**src/rtl/mux_bit_serializer_ctrl_pkg.sv**
```systemverilog
// mux_ser_pkg: shared constants and types for the bit serializer controller.
//   WIDTH  number of selectable bits (power of two)
//   SEL_W  select index width, log2(WIDTH)
//   CNT_W  bit count width, SEL_W+1 so WIDTH itself fits
//   state_t controller states
//   sat_count() clamps a requested count to WIDTH
package mux_ser_pkg;

    localparam int WIDTH = 256;
    localparam int SEL_W = 8;
    localparam int CNT_W = SEL_W + 1;

    typedef enum logic [1:0] {
        ST_IDLE  = 2'd0,
        ST_SHIFT = 2'd1,
        ST_FIN   = 2'd2
    } state_t;

    // Counts above WIDTH are not legal requests; clamp so the job never
    // emits a bit twice.
    function automatic logic [CNT_W-1:0] sat_count(input logic [CNT_W-1:0] cnt);
        return (cnt > CNT_W'(WIDTH)) ? CNT_W'(WIDTH) : cnt;
    endfunction

endpackage

```
**src/rtl/mux_bit_serializer_ctrl_if.sv**
```systemverilog
// mux_ser_if: load port, serial port and status of the bit serializer.
//   load   : ld_valid/ld_ready handshake carrying ld_data, ld_first, ld_count
//   control: abort (synchronous job cancel)
//   serial : ser_valid/ser_ready handshake carrying ser_bit, ser_idx, ser_last
//   status : busy, done
// modport slave is the controller, modport master is its producer/consumer side.
interface mux_ser_if;
    import mux_ser_pkg::*;

    logic             ld_valid;
    logic             ld_ready;
    logic [WIDTH-1:0] ld_data;
    logic [SEL_W-1:0] ld_first;
    logic [CNT_W-1:0] ld_count;
    logic             abort;
    logic             ser_valid;
    logic             ser_ready;
    logic             ser_bit;
    logic [SEL_W-1:0] ser_idx;
    logic             ser_last;
    logic             busy;
    logic             done;

    modport slave (
        input  ld_valid, ld_data, ld_first, ld_count, abort, ser_ready,
        output ld_ready, ser_valid, ser_bit, ser_idx, ser_last, busy, done
    );

    modport master (
        output ld_valid, ld_data, ld_first, ld_count, abort, ser_ready,
        input  ld_ready, ser_valid, ser_bit, ser_idx, ser_last, busy, done
    );

endinterface

```
**src/rtl/mux_bit_serializer_ctrl_mux256to1.sv**
```systemverilog
// mux256to1: single-bit select from a WIDTH-bit word.
//   d   : input word
//   sel : bit index
//   y   : d[sel]
module mux256to1
    import mux_ser_pkg::*;
(
    input  logic [WIDTH-1:0] d,
    input  logic [SEL_W-1:0] sel,
    output logic             y
);

    assign y = d[sel];

endmodule

```
**src/rtl/mux_bit_serializer_ctrl.sv**
```systemverilog
// mux_bit_serializer_ctrl: steps a select index through a captured word and
// emits one bit per accepted serial beat.
//   clk   : rising-edge clock
//   rst_n : asynchronous active-low reset
//   bus   : mux_ser_if.slave (load port, abort, serial port, busy/done)
//
// state    | meaning
// ST_IDLE  | ld_ready high, waiting for a load
// ST_SHIFT | ser_valid high, one bit per beat, counting rem_q down
// ST_FIN   | one-cycle done pulse, then back to idle
module mux_bit_serializer_ctrl
    import mux_ser_pkg::*;
(
    input  logic      clk,
    input  logic      rst_n,
    mux_ser_if.slave  bus
);

    state_t           state_q;
    logic [WIDTH-1:0] word_q;
    logic [SEL_W-1:0] sel_q;
    logic [CNT_W-1:0] rem_q;
    logic             ld_ready_q;
    logic             ser_valid_q;
    logic             busy_q;
    logic             done_q;

    logic             sel_bit;
    logic             beat;
    logic             last;
    logic [CNT_W-1:0] ld_cnt_sat;

    mux256to1 u_mux (
        .d   (word_q),
        .sel (sel_q),
        .y   (sel_bit)
    );

    assign beat       = ser_valid_q && bus.ser_ready;
    assign last       = (state_q == ST_SHIFT) && (rem_q == CNT_W'(1));
    assign ld_cnt_sat = sat_count(bus.ld_count);

    assign bus.ld_ready  = ld_ready_q;
    assign bus.ser_valid = ser_valid_q;
    assign bus.ser_bit   = sel_bit;
    assign bus.ser_idx   = sel_q;
    assign bus.ser_last  = last;
    assign bus.busy      = busy_q;
    assign bus.done      = done_q;

    always_ff @(posedge clk or negedge rst_n) begin
        if (!rst_n) begin
            state_q     <= ST_IDLE;
            word_q      <= '0;
            sel_q       <= '0;
            rem_q       <= '0;
            ld_ready_q  <= 1'b1;
            ser_valid_q <= 1'b0;
            busy_q      <= 1'b0;
            done_q      <= 1'b0;
        end else begin
            case (state_q)
                ST_IDLE: begin
                    if (bus.ld_valid) begin
                        word_q     <= bus.ld_data;
                        sel_q      <= bus.ld_first;
                        rem_q      <= ld_cnt_sat;
                        ld_ready_q <= 1'b0;
                        if (ld_cnt_sat != '0) begin
                            state_q     <= ST_SHIFT;
                            ser_valid_q <= 1'b1;
                            busy_q      <= 1'b1;
                        end else begin
                            state_q <= ST_FIN;
                            done_q  <= 1'b1;
                        end
                    end
                end

                ST_SHIFT: begin
                    // sel_q wraps naturally at WIDTH since SEL_W = log2(WIDTH).
                    if (beat) begin
                        sel_q <= sel_q + SEL_W'(1);
                    end
                    if (bus.abort) begin
                        // A beat taken alongside abort is delivered, but the
                        // job ends without a done pulse.
                        rem_q       <= '0;
                        state_q     <= ST_IDLE;
                        ser_valid_q <= 1'b0;
                        busy_q      <= 1'b0;
                        ld_ready_q  <= 1'b1;
                    end else if (beat) begin
                        rem_q <= rem_q - CNT_W'(1);
                        if (last) begin
                            state_q     <= ST_FIN;
                            ser_valid_q <= 1'b0;
                            busy_q      <= 1'b0;
                            done_q      <= 1'b1;
                        end
                    end
                end

                ST_FIN: begin
                    // Completion already happened; abort here changes nothing.
                    state_q    <= ST_IDLE;
                    done_q     <= 1'b0;
                    ld_ready_q <= 1'b1;
                end

                default: begin
                    state_q     <= ST_IDLE;
                    rem_q       <= '0;
                    ld_ready_q  <= 1'b1;
                    ser_valid_q <= 1'b0;
                    busy_q      <= 1'b0;
                    done_q      <= 1'b0;
                end
            endcase
        end
    end

endmodule

```
**src/flat_wrapper.sv**
```systemverilog
// flat-port wrapper written by rule: the top's interface ports become plain ports
module mux_bit_serializer_ctrl_flat import mux_ser_pkg::*;
  (clk, rst_n, bus_ld_valid, bus_ld_data, bus_ld_first, bus_ld_count, bus_abort, bus_ser_ready, bus_ld_ready, bus_ser_valid, bus_ser_bit, bus_ser_idx, bus_ser_last, bus_busy, bus_done);
  mux_ser_if bus_i ();
  input  logic clk;
  input  logic rst_n;
  input wire logic [$bits(bus_i.ld_valid)-1:0] bus_ld_valid;
  input wire logic [$bits(bus_i.ld_data)-1:0] bus_ld_data;
  input wire logic [$bits(bus_i.ld_first)-1:0] bus_ld_first;
  input wire logic [$bits(bus_i.ld_count)-1:0] bus_ld_count;
  input wire logic [$bits(bus_i.abort)-1:0] bus_abort;
  input wire logic [$bits(bus_i.ser_ready)-1:0] bus_ser_ready;
  output wire logic [$bits(bus_i.ld_ready)-1:0] bus_ld_ready;
  output wire logic [$bits(bus_i.ser_valid)-1:0] bus_ser_valid;
  output wire logic [$bits(bus_i.ser_bit)-1:0] bus_ser_bit;
  output wire logic [$bits(bus_i.ser_idx)-1:0] bus_ser_idx;
  output wire logic [$bits(bus_i.ser_last)-1:0] bus_ser_last;
  output wire logic [$bits(bus_i.busy)-1:0] bus_busy;
  output wire logic [$bits(bus_i.done)-1:0] bus_done;
  assign bus_i.ld_valid = bus_ld_valid;
  assign bus_i.ld_data = bus_ld_data;
  assign bus_i.ld_first = bus_ld_first;
  assign bus_i.ld_count = bus_ld_count;
  assign bus_i.abort = bus_abort;
  assign bus_i.ser_ready = bus_ser_ready;
  assign bus_ld_ready = bus_i.ld_ready;
  assign bus_ser_valid = bus_i.ser_valid;
  assign bus_ser_bit = bus_i.ser_bit;
  assign bus_ser_idx = bus_i.ser_idx;
  assign bus_ser_last = bus_i.ser_last;
  assign bus_busy = bus_i.busy;
  assign bus_done = bus_i.done;
  mux_bit_serializer_ctrl u_core (.clk(clk), .rst_n(rst_n), .bus(bus_i));
endmodule
```
**config.mk**
```make
export PLATFORM = asap7
export DESIGN_NAME = mux_bit_serializer_ctrl_flat
export DESIGN_NICKNAME = d
export VERILOG_FILES = /design/src/rtl/mux_bit_serializer_ctrl_pkg.sv /design/src/rtl/mux_bit_serializer_ctrl_if.sv /design/src/rtl/mux_bit_serializer_ctrl_mux256to1.sv /design/src/rtl/mux_bit_serializer_ctrl.sv /design/src/flat_wrapper.sv
export SDC_FILE = /design/constraint.sdc
export NUM_CORES = 1
export LEC_CHECK = 0
export BUFFER_PORTS_ARGS = -buffer_cell BUFx4_ASAP7_75t_R
export CAP_MARGIN = 20
export CORE_ASPECT_RATIO = 1.75
export CORE_UTILIZATION = 50
export CORNER = TC
export CTS_CLUSTER_DIAMETER = 30
export DETAILED_ROUTE_END_ITERATION = 6
export GPL_TIMING_DRIVEN = 0
export PLACE_DENSITY_LB_ADDON = 0.08
export SYNTH_ARGS = -nofsm -noshare
export SYNTH_HDL_FRONTEND = slang
export SYNTH_HIERARCHICAL = 1
export SYNTH_MINIMUM_KEEP_SIZE = 0
export SYNTH_SLANG_ARGS = --single-unit
```
**constraint.sdc**
```tcl
# times in ps, capacitances in fF
create_clock -name clk -period 795 [get_ports clk]
set_input_delay 238.5 -clock clk [delete_from_list [all_inputs] [get_ports clk]]
set_output_delay 238.5 -clock clk [all_outputs]
set_load 1 [all_outputs]
```
# Word level (Yosys, flattened, before mapping)
# Cells that the tools add are included.
[totals]
ff_bits = 278
inputBits = 278
out_inout_bits = 14
[op_classes]
n_addsub = 2
magnitude_cmp = 2
eq_ne = 12
mux = 31
bitwise = 1
n_reduce_logical = 12
[op_table]
columns = ["op", "count"]
rows = [
  ["9-bit 2-to-1 mux", 4],
  ["9-bit case mux with 3 select lines", 1],
  ["8-bit 2-to-1 mux", 2],
  ["8-bit case mux with 2 select lines", 1],
  ["1-bit 2-to-1 mux", 13],
  ["2-bit 2-to-1 mux", 5],
  ["2-bit != test (second input constant)", 5],
  ["5-bit AND reduction", 2],
  ["9-bit by 1-bit equality test with 1-bit output (second input constant)", 1],
  ["9-bit greater-than comparator (second input constant)", 1],
  ["8-bit by 9-bit less-than comparator with 1-bit output (second input constant)", 1],
  ["3-bit AND reduction", 3],
  ["9-bit nonzero test", 1],
  ["9-bit by 1-bit subtractor with 9-bit output (second input constant)", 1],
  ["8-bit by 1-bit adder with 8-bit output (second input constant)", 1],
  ["1-bit binary-select mux with 8-bit select", 1],
  ["2-bit by 1-bit != test with 1-bit output (second input constant)", 2],
  ["1-bit case mux with 2 select lines", 2],
  ["2-bit case mux with 2 select lines", 1],
  ["2-bit AND reduction", 2],
  ["3-bit by 2-bit != test with 1-bit output (second input constant)", 1],
  ["3-bit != test (second input constant)", 1],
  ["1-bit case mux with 3 select lines", 1],
  ["2-bit by 1-bit equality test with 1-bit output (second input constant)", 1],
  ["5 further kinds", 6],
]

# Logic depth before layout (Yosys ltp)
# Gate-level depths: netlist of run 1.
[logic_depth]
depth_word = 6
mapped_depth = 10
depth_no_buf = 8

# Modules after synthesis
# The synthesis of run 1 kept the hierarchy.
[by_module_without_submodules]
columns = ["mod", "instances", "cells_per_inst", "area_per_inst_um2"]
rows = [
  ["mux_bit_serializer_ctrl", 1, 1258, 182.644],
  ["mux256to1", 1, 423, 39.949],
]

# Least setup slack after synthesis of run 1
# OpenSTA, ideal clock, no wires.
[synth_timing]
path_kind = "reg2out"
startpoint = "reg u_core.sel_q[0] (netlist: u_core/bus.ser_idx[0])"
endpoint = "out bus_ser_bit"
arrival_time_ps = 363.7
required_ps = 556.5
setup_slack_ps = 192.8
stages_incl_launch_ff = 11
path_buffers = 2
cell_sequence = "DFFASRHQNx1 -> INVx1 -> INVx1 -> BUFx3 -> BUFx2 -> AO21x1 -> AO22x1 -> OR3x1 -> AO33x2 -> OA211x2 -> OR4x1"
[synth_via]
elab_chain_cells = 2
[synth_rtl]
columns = ["element", "line", "rtl"]
rows = [
  ["from (decl)", "mux_bit_serializer_ctrl.sv:21", "logic [SEL_W-1:0] sel_q;"],
  ["from (signal assigned)", "mux_bit_serializer_ctrl.sv:66", "sel_q <= bus.ld_first;"],
  ["from (signal assigned)", "mux_bit_serializer_ctrl.sv:83", "sel_q <= sel_q + SEL_W'(1);"],
  ["1-bit binary-select mux with 8-bit select", "mux_bit_serializer_ctrl_mux256to1.sv:13", "assign y = d[sel];"],
  ["1-bit 2-to-1 mux (not written as such)", "mux_bit_serializer_ctrl_mux256to1.sv:13", ""],
  ["to (decl)", "flat_wrapper.sv:15", "output wire logic [$bits(bus_i.ser_bit)-1:0] bus_ser_bit;"],
]
# Every way passes these cells. The select of a mux whose other input is x is not followed.

# Worst setup path after layout of run 1
# Ends and elaborated chain as after synthesis.

==> metrics.md, run 1 <==
| Metric | Value |
|---|---|
| Min Tclk post-route | 768 ps |
| RSZ-0062 raised after global routing | no |
| Avg Inst Size Synth | 0.132 sq um |
| Drt drc | 0 |
| P per Cell Area | 8060 nW/um^2 |
| Final period utilization | 0.966 |
| Routed M2 length | about 2200 um |
| H-tree depth | 1 |
| Worst Setup Path Type | reg2out |
| Vias in the first global route | ~16k |
| Overflow after GRT | 0 |
| Starting density of the core | 0.504 |
| M4 WL post-DR | 692 um |
| Width of the chip | ~18 um |
| Max-slew headroom | 0.192 |
| WL per Instance | 2.47 um |
| Worst Path Required | 557 ps |
| Cell Area, Synth | around 220 sq um |
| Worst-Skew Late Latency | approximately 84 ps |
| Setup violators final | 0 |
| Total Nets Final | roughly 2.5k |
| Peak VDD IR | ~4.0 mV |
| Setup TNS | 0 ps |
| Die extent in y | between 20 and 30 um |
| Warnings from Yosys | 34 |
| Max-cap violations | 0 |
| Status | complete, no violations |
| PortBufs | 291 |
| Final antenna-violating net count | 0 |
| Most frequent cells in the layout | AND2x2, AO21x1, BUFx4 |
| Post-CTS setup buffers | 0 |
| DRT Pass-1 Iters | 4 |
| Total CTS buffers | 15 |
| Bufs on Longest Clock Path | 3 |
| Worst-Margin Slew | 259 ps |
| Synth Register Bits | ~280 |
| Critical Path AT | around 530 ps |
| Post-DP HPWL | 4700 um |
| Total GRT Usage | 0.135 |
| Sequential fraction of the synthesis area | 0.473 |
| Min-Delay Path Class | reg2reg |
| Area Growth Syn to Fin | 24.6% |
| Antenna Cells | 0 |
| Unique masters post-synth | 37 |
| Top_reg_cell synth | DFFASRHQNx1 |
| DR WL M3 | 3120 um |
| Cells after Synth | 1681 |
| Reg clk slew, reported paths | 18 ps |
| GP Congestion | 0.586 |
| CTS tree | built |
| Pin count of the biggest net entering global routing | 101 |
| Share of layout cells above drive strength 1 | 0.384 |
| Final hold violation count | 0 |
| # IOs | about 290 |
| Non-Filler Instances | 2483 |
| Commonest non-fill, non-tap cell in the layout | AND2x2 |
| Crit path max fanout | 10 |
| Routed via count divided by cell count | 7.00 |
| CTS Sinks | 278 |
| CP endpoint kind | primary output |
| Clock skew | roughly 8.1 ps |
| Die Footprint | 537 sq um |
| Final WL | 6140 um |
| Share of flip-flops with an asynchronous set or reset | 1.00 |
| First-pass GRT wire length | approximately 9100 um |
| Detailed Route Iter0 Violations | 391 |
| Cells after DPL | around 2.5k |
| Max-slew violations | 0 |
| Core Footprint | 442 sq um |
| Vias post-DR | about 17k |
| DR top layer | M5 |
| P_leak | around 210 nW |
| Clk root buf | BUFx8 |
| Startpoint Class | flip-flop |
| Flop-to-flop setup slack | 508 ps |
| Upper clock frequency limit | 1300 MHz |
| Cell Rows | 103 |
| Cts hold-fix bufs | 0 |
==> path summary, 6_finish.rpt <==
kind | to | cells past startpoint | from
worst max-delay path | bus_ser_bit | 11 | u_core/bus.ser_idx[0]
worst min-delay path | u_core/bus.ser_idx[4] | 1 | u_core/bus.ser_idx[4]
worst max register to register | u_core/bus.ser_idx[2] | 4 | u_core/state_q[1]
worst min register to register | u_core/bus.ser_idx[4] | 1 | u_core/bus.ser_idx[4]
max in group asynchronous | u_core/rem_q[3] | 3 | rst_n
min in group asynchronous | u_core/word_q[199] | 1 | rst_n
==> registers in the layout, indices dropped and copies added (netlist names) <==
name	flops
u_core/bus.ld_ready	1
u_core/bus.busy	1
u_core/bus.done	1
u_core/word_q	256
u_core/state_q	2
u_core/rem_q	9
u_core/bus.ser_idx	8
==> final cells by class <==
cell class / count / area [sq um]
plain buffers: 112 / 9.55
tie cells: 278 / 12.2
flip-flops and latches: 278 / 105
clock inverters: 5 / 0.423
repair buffers: 294 / 31.1
multi-input cells: 1004 / 95.1
clock buffers: 20 / 5.18
fillers: 2492 / 164
inverters: 286 / 12.6
well taps: 206 / 6.01
==> routing by layer <==
layer	global-route usage	vias to the layer above
M2	0.313	9597
M7	0	-
M4	0.0335	128
M6	0	0
M5	0.0250	0
M1	-	6319
M3	0.288	1338
==> logic make-up after synthesis <==
family / count (synthesis) / share of synthesized area
AOI/OAI and AO/OA: 526 / 0.236
buffers and inverters: 398 / 0.0992
DFF: 278 / 0.473
other: 1 / 0.000197
and+or+nand+nor: 478 / 0.191
==> power by group <==
group          switching (mW)  internal [mW]  leakage [nW]
Sequential             0.0713          0.680          47.0
Combinational           0.605          0.600           154
Clock                   0.141          0.139          8.43
==> synthesized netlist by cell type (3+ instances only) <==
cell type,count,share of area
OR2x2,3,0.0012
AO21x1,388,0.15
OAI21x1,5,0.0026
AO221x1,16,0.010
AND3x1,7,0.0028
OA21x2,4,0.0018
OR3x1,32,0.013
AND5x1,3,0.0016
OR5x1,3,0.0016
AO32x1,8,0.0042
AND4x2,3,0.0016
OA211x2,15,0.0079
AO22x1,48,0.028
AO211x2,3,0.0031
AOI22x1,12,0.0079
AOI21x1,5,0.0026
DFFASRHQNx1,278,0.47
AO33x2,8,0.0052
OAI22x1,10,0.0066
NOR2x1,7,0.0028
AND2x2,399,0.16
OR4x1,5,0.0023
BUFx2,33,0.011
BUFx3,75,0.029
NAND2x1,13,0.0051
INVx1,284,0.056
==> worst max-delay path, stage by stage (launching register included) <==
cell and delay (ps):
DFFASRHQNx1 85, INVx2 33, INVx1 17, BUFx3 28, BUFx2 40, AO21x1 32
AO22x1 26, OR3x1 34, AO33x2 46, OA211x2 32, OR4x1 35, BUFx4 28
==> timing repair <==
item	4_1_cts	5_1_grt
hold endpoints to repair	0	0
setup endpoints to repair	0	1
gates resized for setup	0	1
==> through the flow <==
step	worst slack [ps]	util	hold WS [ps]	total power, mW	area (sq um)
after global routing	12.5	0.628	63.8	2.30	277
final	27.1	0.628	62.1	2.24	277
after CTS	11.0	0.628	62.3	2.23	277
after detailed placement	107	0.616	62.8	1.95	272
after floorplan	193	-	58.1	1.70	235
after global placement	109	0.612	62.4	1.94	270
(Power assumes the default switching activity.)
==> run 2, diff against run 1 <==
- CORE_MARGIN: not set -> 3
==> run 2 against run 1 <==
Register-to-register slack better by 6 ps; die area is 39% higher; count of clock-buffer cells in the layout up 3; combinational power about the same; final cell count about the same; final area is 0.32% higher; sequential share of layout area fell by 0.12 points; global-route usage decreased by 2.9 points; critical endpoint unchanged; largest power group unchanged.
==> metrics.md, run 2 (same netlist as run 1, synthesis figures left out) <==
| Metric | Value |
|---|---|
| Status | complete, no violations |
| DRT Pass-1 Iters | 4 |
| Largest register by flop count | u_core/word_q |
| Hold Crit Start | u_core/bus.ser_idx[4] |
| Final WL | 6790 um |
| Bufs on Longest Clock Path | 3 |
| Final hold violation count | 0 |
| Total GRT Usage | 0.106 |
| Worst Path Required | roughly 560 ps |
| WL per Instance | 2.74 um |
| Final period utilization | 0.966 |
| # IOs | 292 |
| Crit path max fanout | 10 |
| Fin area | 278 sq um |
| Die extent in y | 33.9 um |
| Antenna Cells | 0 |
| Worst Setup Path Type | reg2out |
| P_leak | 211 nW |
| DP Area | ~270 sq um |
| GP Congestion | 0.584 |
| CP endpoint kind | primary output |
| Drt drc | 0 |
| Setup violators final | 0 |
| Worst-Margin Slew | 209 ps |
| Tot Pwr | ~2.3 mW |
| Detailed Route Iter0 Violations | 346 |
| Width of the chip | 21.9 um |
| Multi-input logic area | between 90 and 100 sq um |
| Peak VDD IR | between 3 and 4 mV |
| Area Growth Syn to Fin | 25.0% |
| Pin count of the biggest net entering global routing | 87 |
| Clock skew | 8.94 ps |
| Commonest non-fill, non-tap cell in the layout | AND2x2 |
| H-tree depth | 1 |
| Post-DP HPWL | 5380 um |
| Starting density of the core | 0.509 |
| Min-Delay Path Class | reg2reg |
| P per Cell Area | 8140 nW/um^2 |
| Min Tclk post-route | 768 ps |
| CTS Sinks | 278 |
| CTS tree | built |
| Post-route setup slack | approximately 27 ps |
| Total CTS buffers | 16 |
| Core Footprint | 437 sq um |
| Routed via count divided by cell count | 6.93 |
| Non-Filler Instances | ~2.5k |
| Max-slew violations | 0 |
| Worst slack at placement | 108 ps |
| Hold_ws | 63.3 ps |
| Clk root buf | BUFx8 |
| Critical Path AT | 530 ps |
| First-pass GRT wire length | 9780 um |
| Total Nets Final | roughly 2.5k |
| Max-cap violations | 0 |
| Reg clk slew, reported paths | approximately 17 ps |
| Vias in the first global route | 16.0k |
| Upper clock frequency limit | between 1000 and 1500 MHz |
| R2r startpoint | u_core/state_q[0] |
| Worst-Skew Late Latency | 87 ps |
| Largest register FFs | 256 |
| Vias post-DR | ~17k |
| # fillers | 2483 |
| Die Footprint | 744 sq um |
| CP startpoint | u_core/bus.ser_idx[0] |
| Cell Rows | 102 |
| Max-slew headroom | 0.345 |
| Cells after DPL | 2456 |
| PortBufs | 291 |
| Sequential Area | 105 sq um |
| Overflow after GRT | 0 |
| Setup TNS | 0 ps |
| Post-Route Utilization | 0.636 |
| Most frequent cells in the layout | AND2x2, AO21x1, BUFx4 |
| RSZ-0062 raised after global routing | no |
| Share of layout cells above drive strength 1 | 0.384 |
| Startpoint Class | flip-flop |
| Final antenna-violating net count | 0 |
-- run 2: cell types whose count changed in the layout (fill, tap and decap cells not counted), sizes merged --
cell and change:
CKINVDC +1, BUF +3, INV -3
-- run 2: final cells by class --
cell class / count / area share
Timing Repair Buffer: 294 / 0.112
Sequential cell: 278 / 0.379
Clock inverter: 3 / 0.00210
Clock buffer: 23 / 0.0214
Buffer: 112 / 0.0343
Inverter: 286 / 0.0451
Tie cell: 278 / 0.0437
Tap cell: 204 / 0.0214
Multi-Input combinational cell: 1004 / 0.342
-- run 2: worst max-delay path, stage by stage, from the launching register on --
cell,delay (ps)
DFFASRHQNx1,82
INVx2,32
INVx1,16
BUFx3,28
BUFx2,42
AO21x1,32
AO22x1,27
OR3x1,33
AO33x2,45
OA211x2,32
OR4x1,37
BUFx4,29
-- run 2: layer usage --
metal  GRT usage  vias to the layer above  wire [um]
M7             0                        -          0
M6             0                        0          0
M5        0.0429                        6        447
M4        0.0560                      181       1010
M3         0.212                     1253       3170
M2         0.211                     9441       2160
M1             -                     6321          -
-- run 2: final timing paths --
| kind | end | slack (ps) | cells after the start |
|---|---|---|---|
| setup / recovery | bus_ser_bit | 27 | 11 |
| hold / removal | u_core/bus.ser_idx[4] | 63 | 1 |
| setup reg to reg | u_core/word_q[191] | 514 | 6 |
| hold reg to reg | u_core/bus.ser_idx[4] | 63 | 1 |
| max in group asynchronous | u_core/bus.ld_ready | 439 | 3 |
| min in group asynchronous | u_core/word_q[197] | 150 | 1 |
-- run 2: where the power goes --
group	switching, mW	total, mW	internal (mW)	leakage [nW]
Clock	0.149	0.308	0.160	9.74
Sequential	0.0709	0.751	0.680	47.0
Combinational	0.605	1.21	0.600	154
-- run 2: repair_timing --
item,in CTS,in global routing
setup buffers,0,0
hold buffers,0,0
hold endpoints to repair,0,0
setup endpoints to repair,0,1
resized for setup,0,1
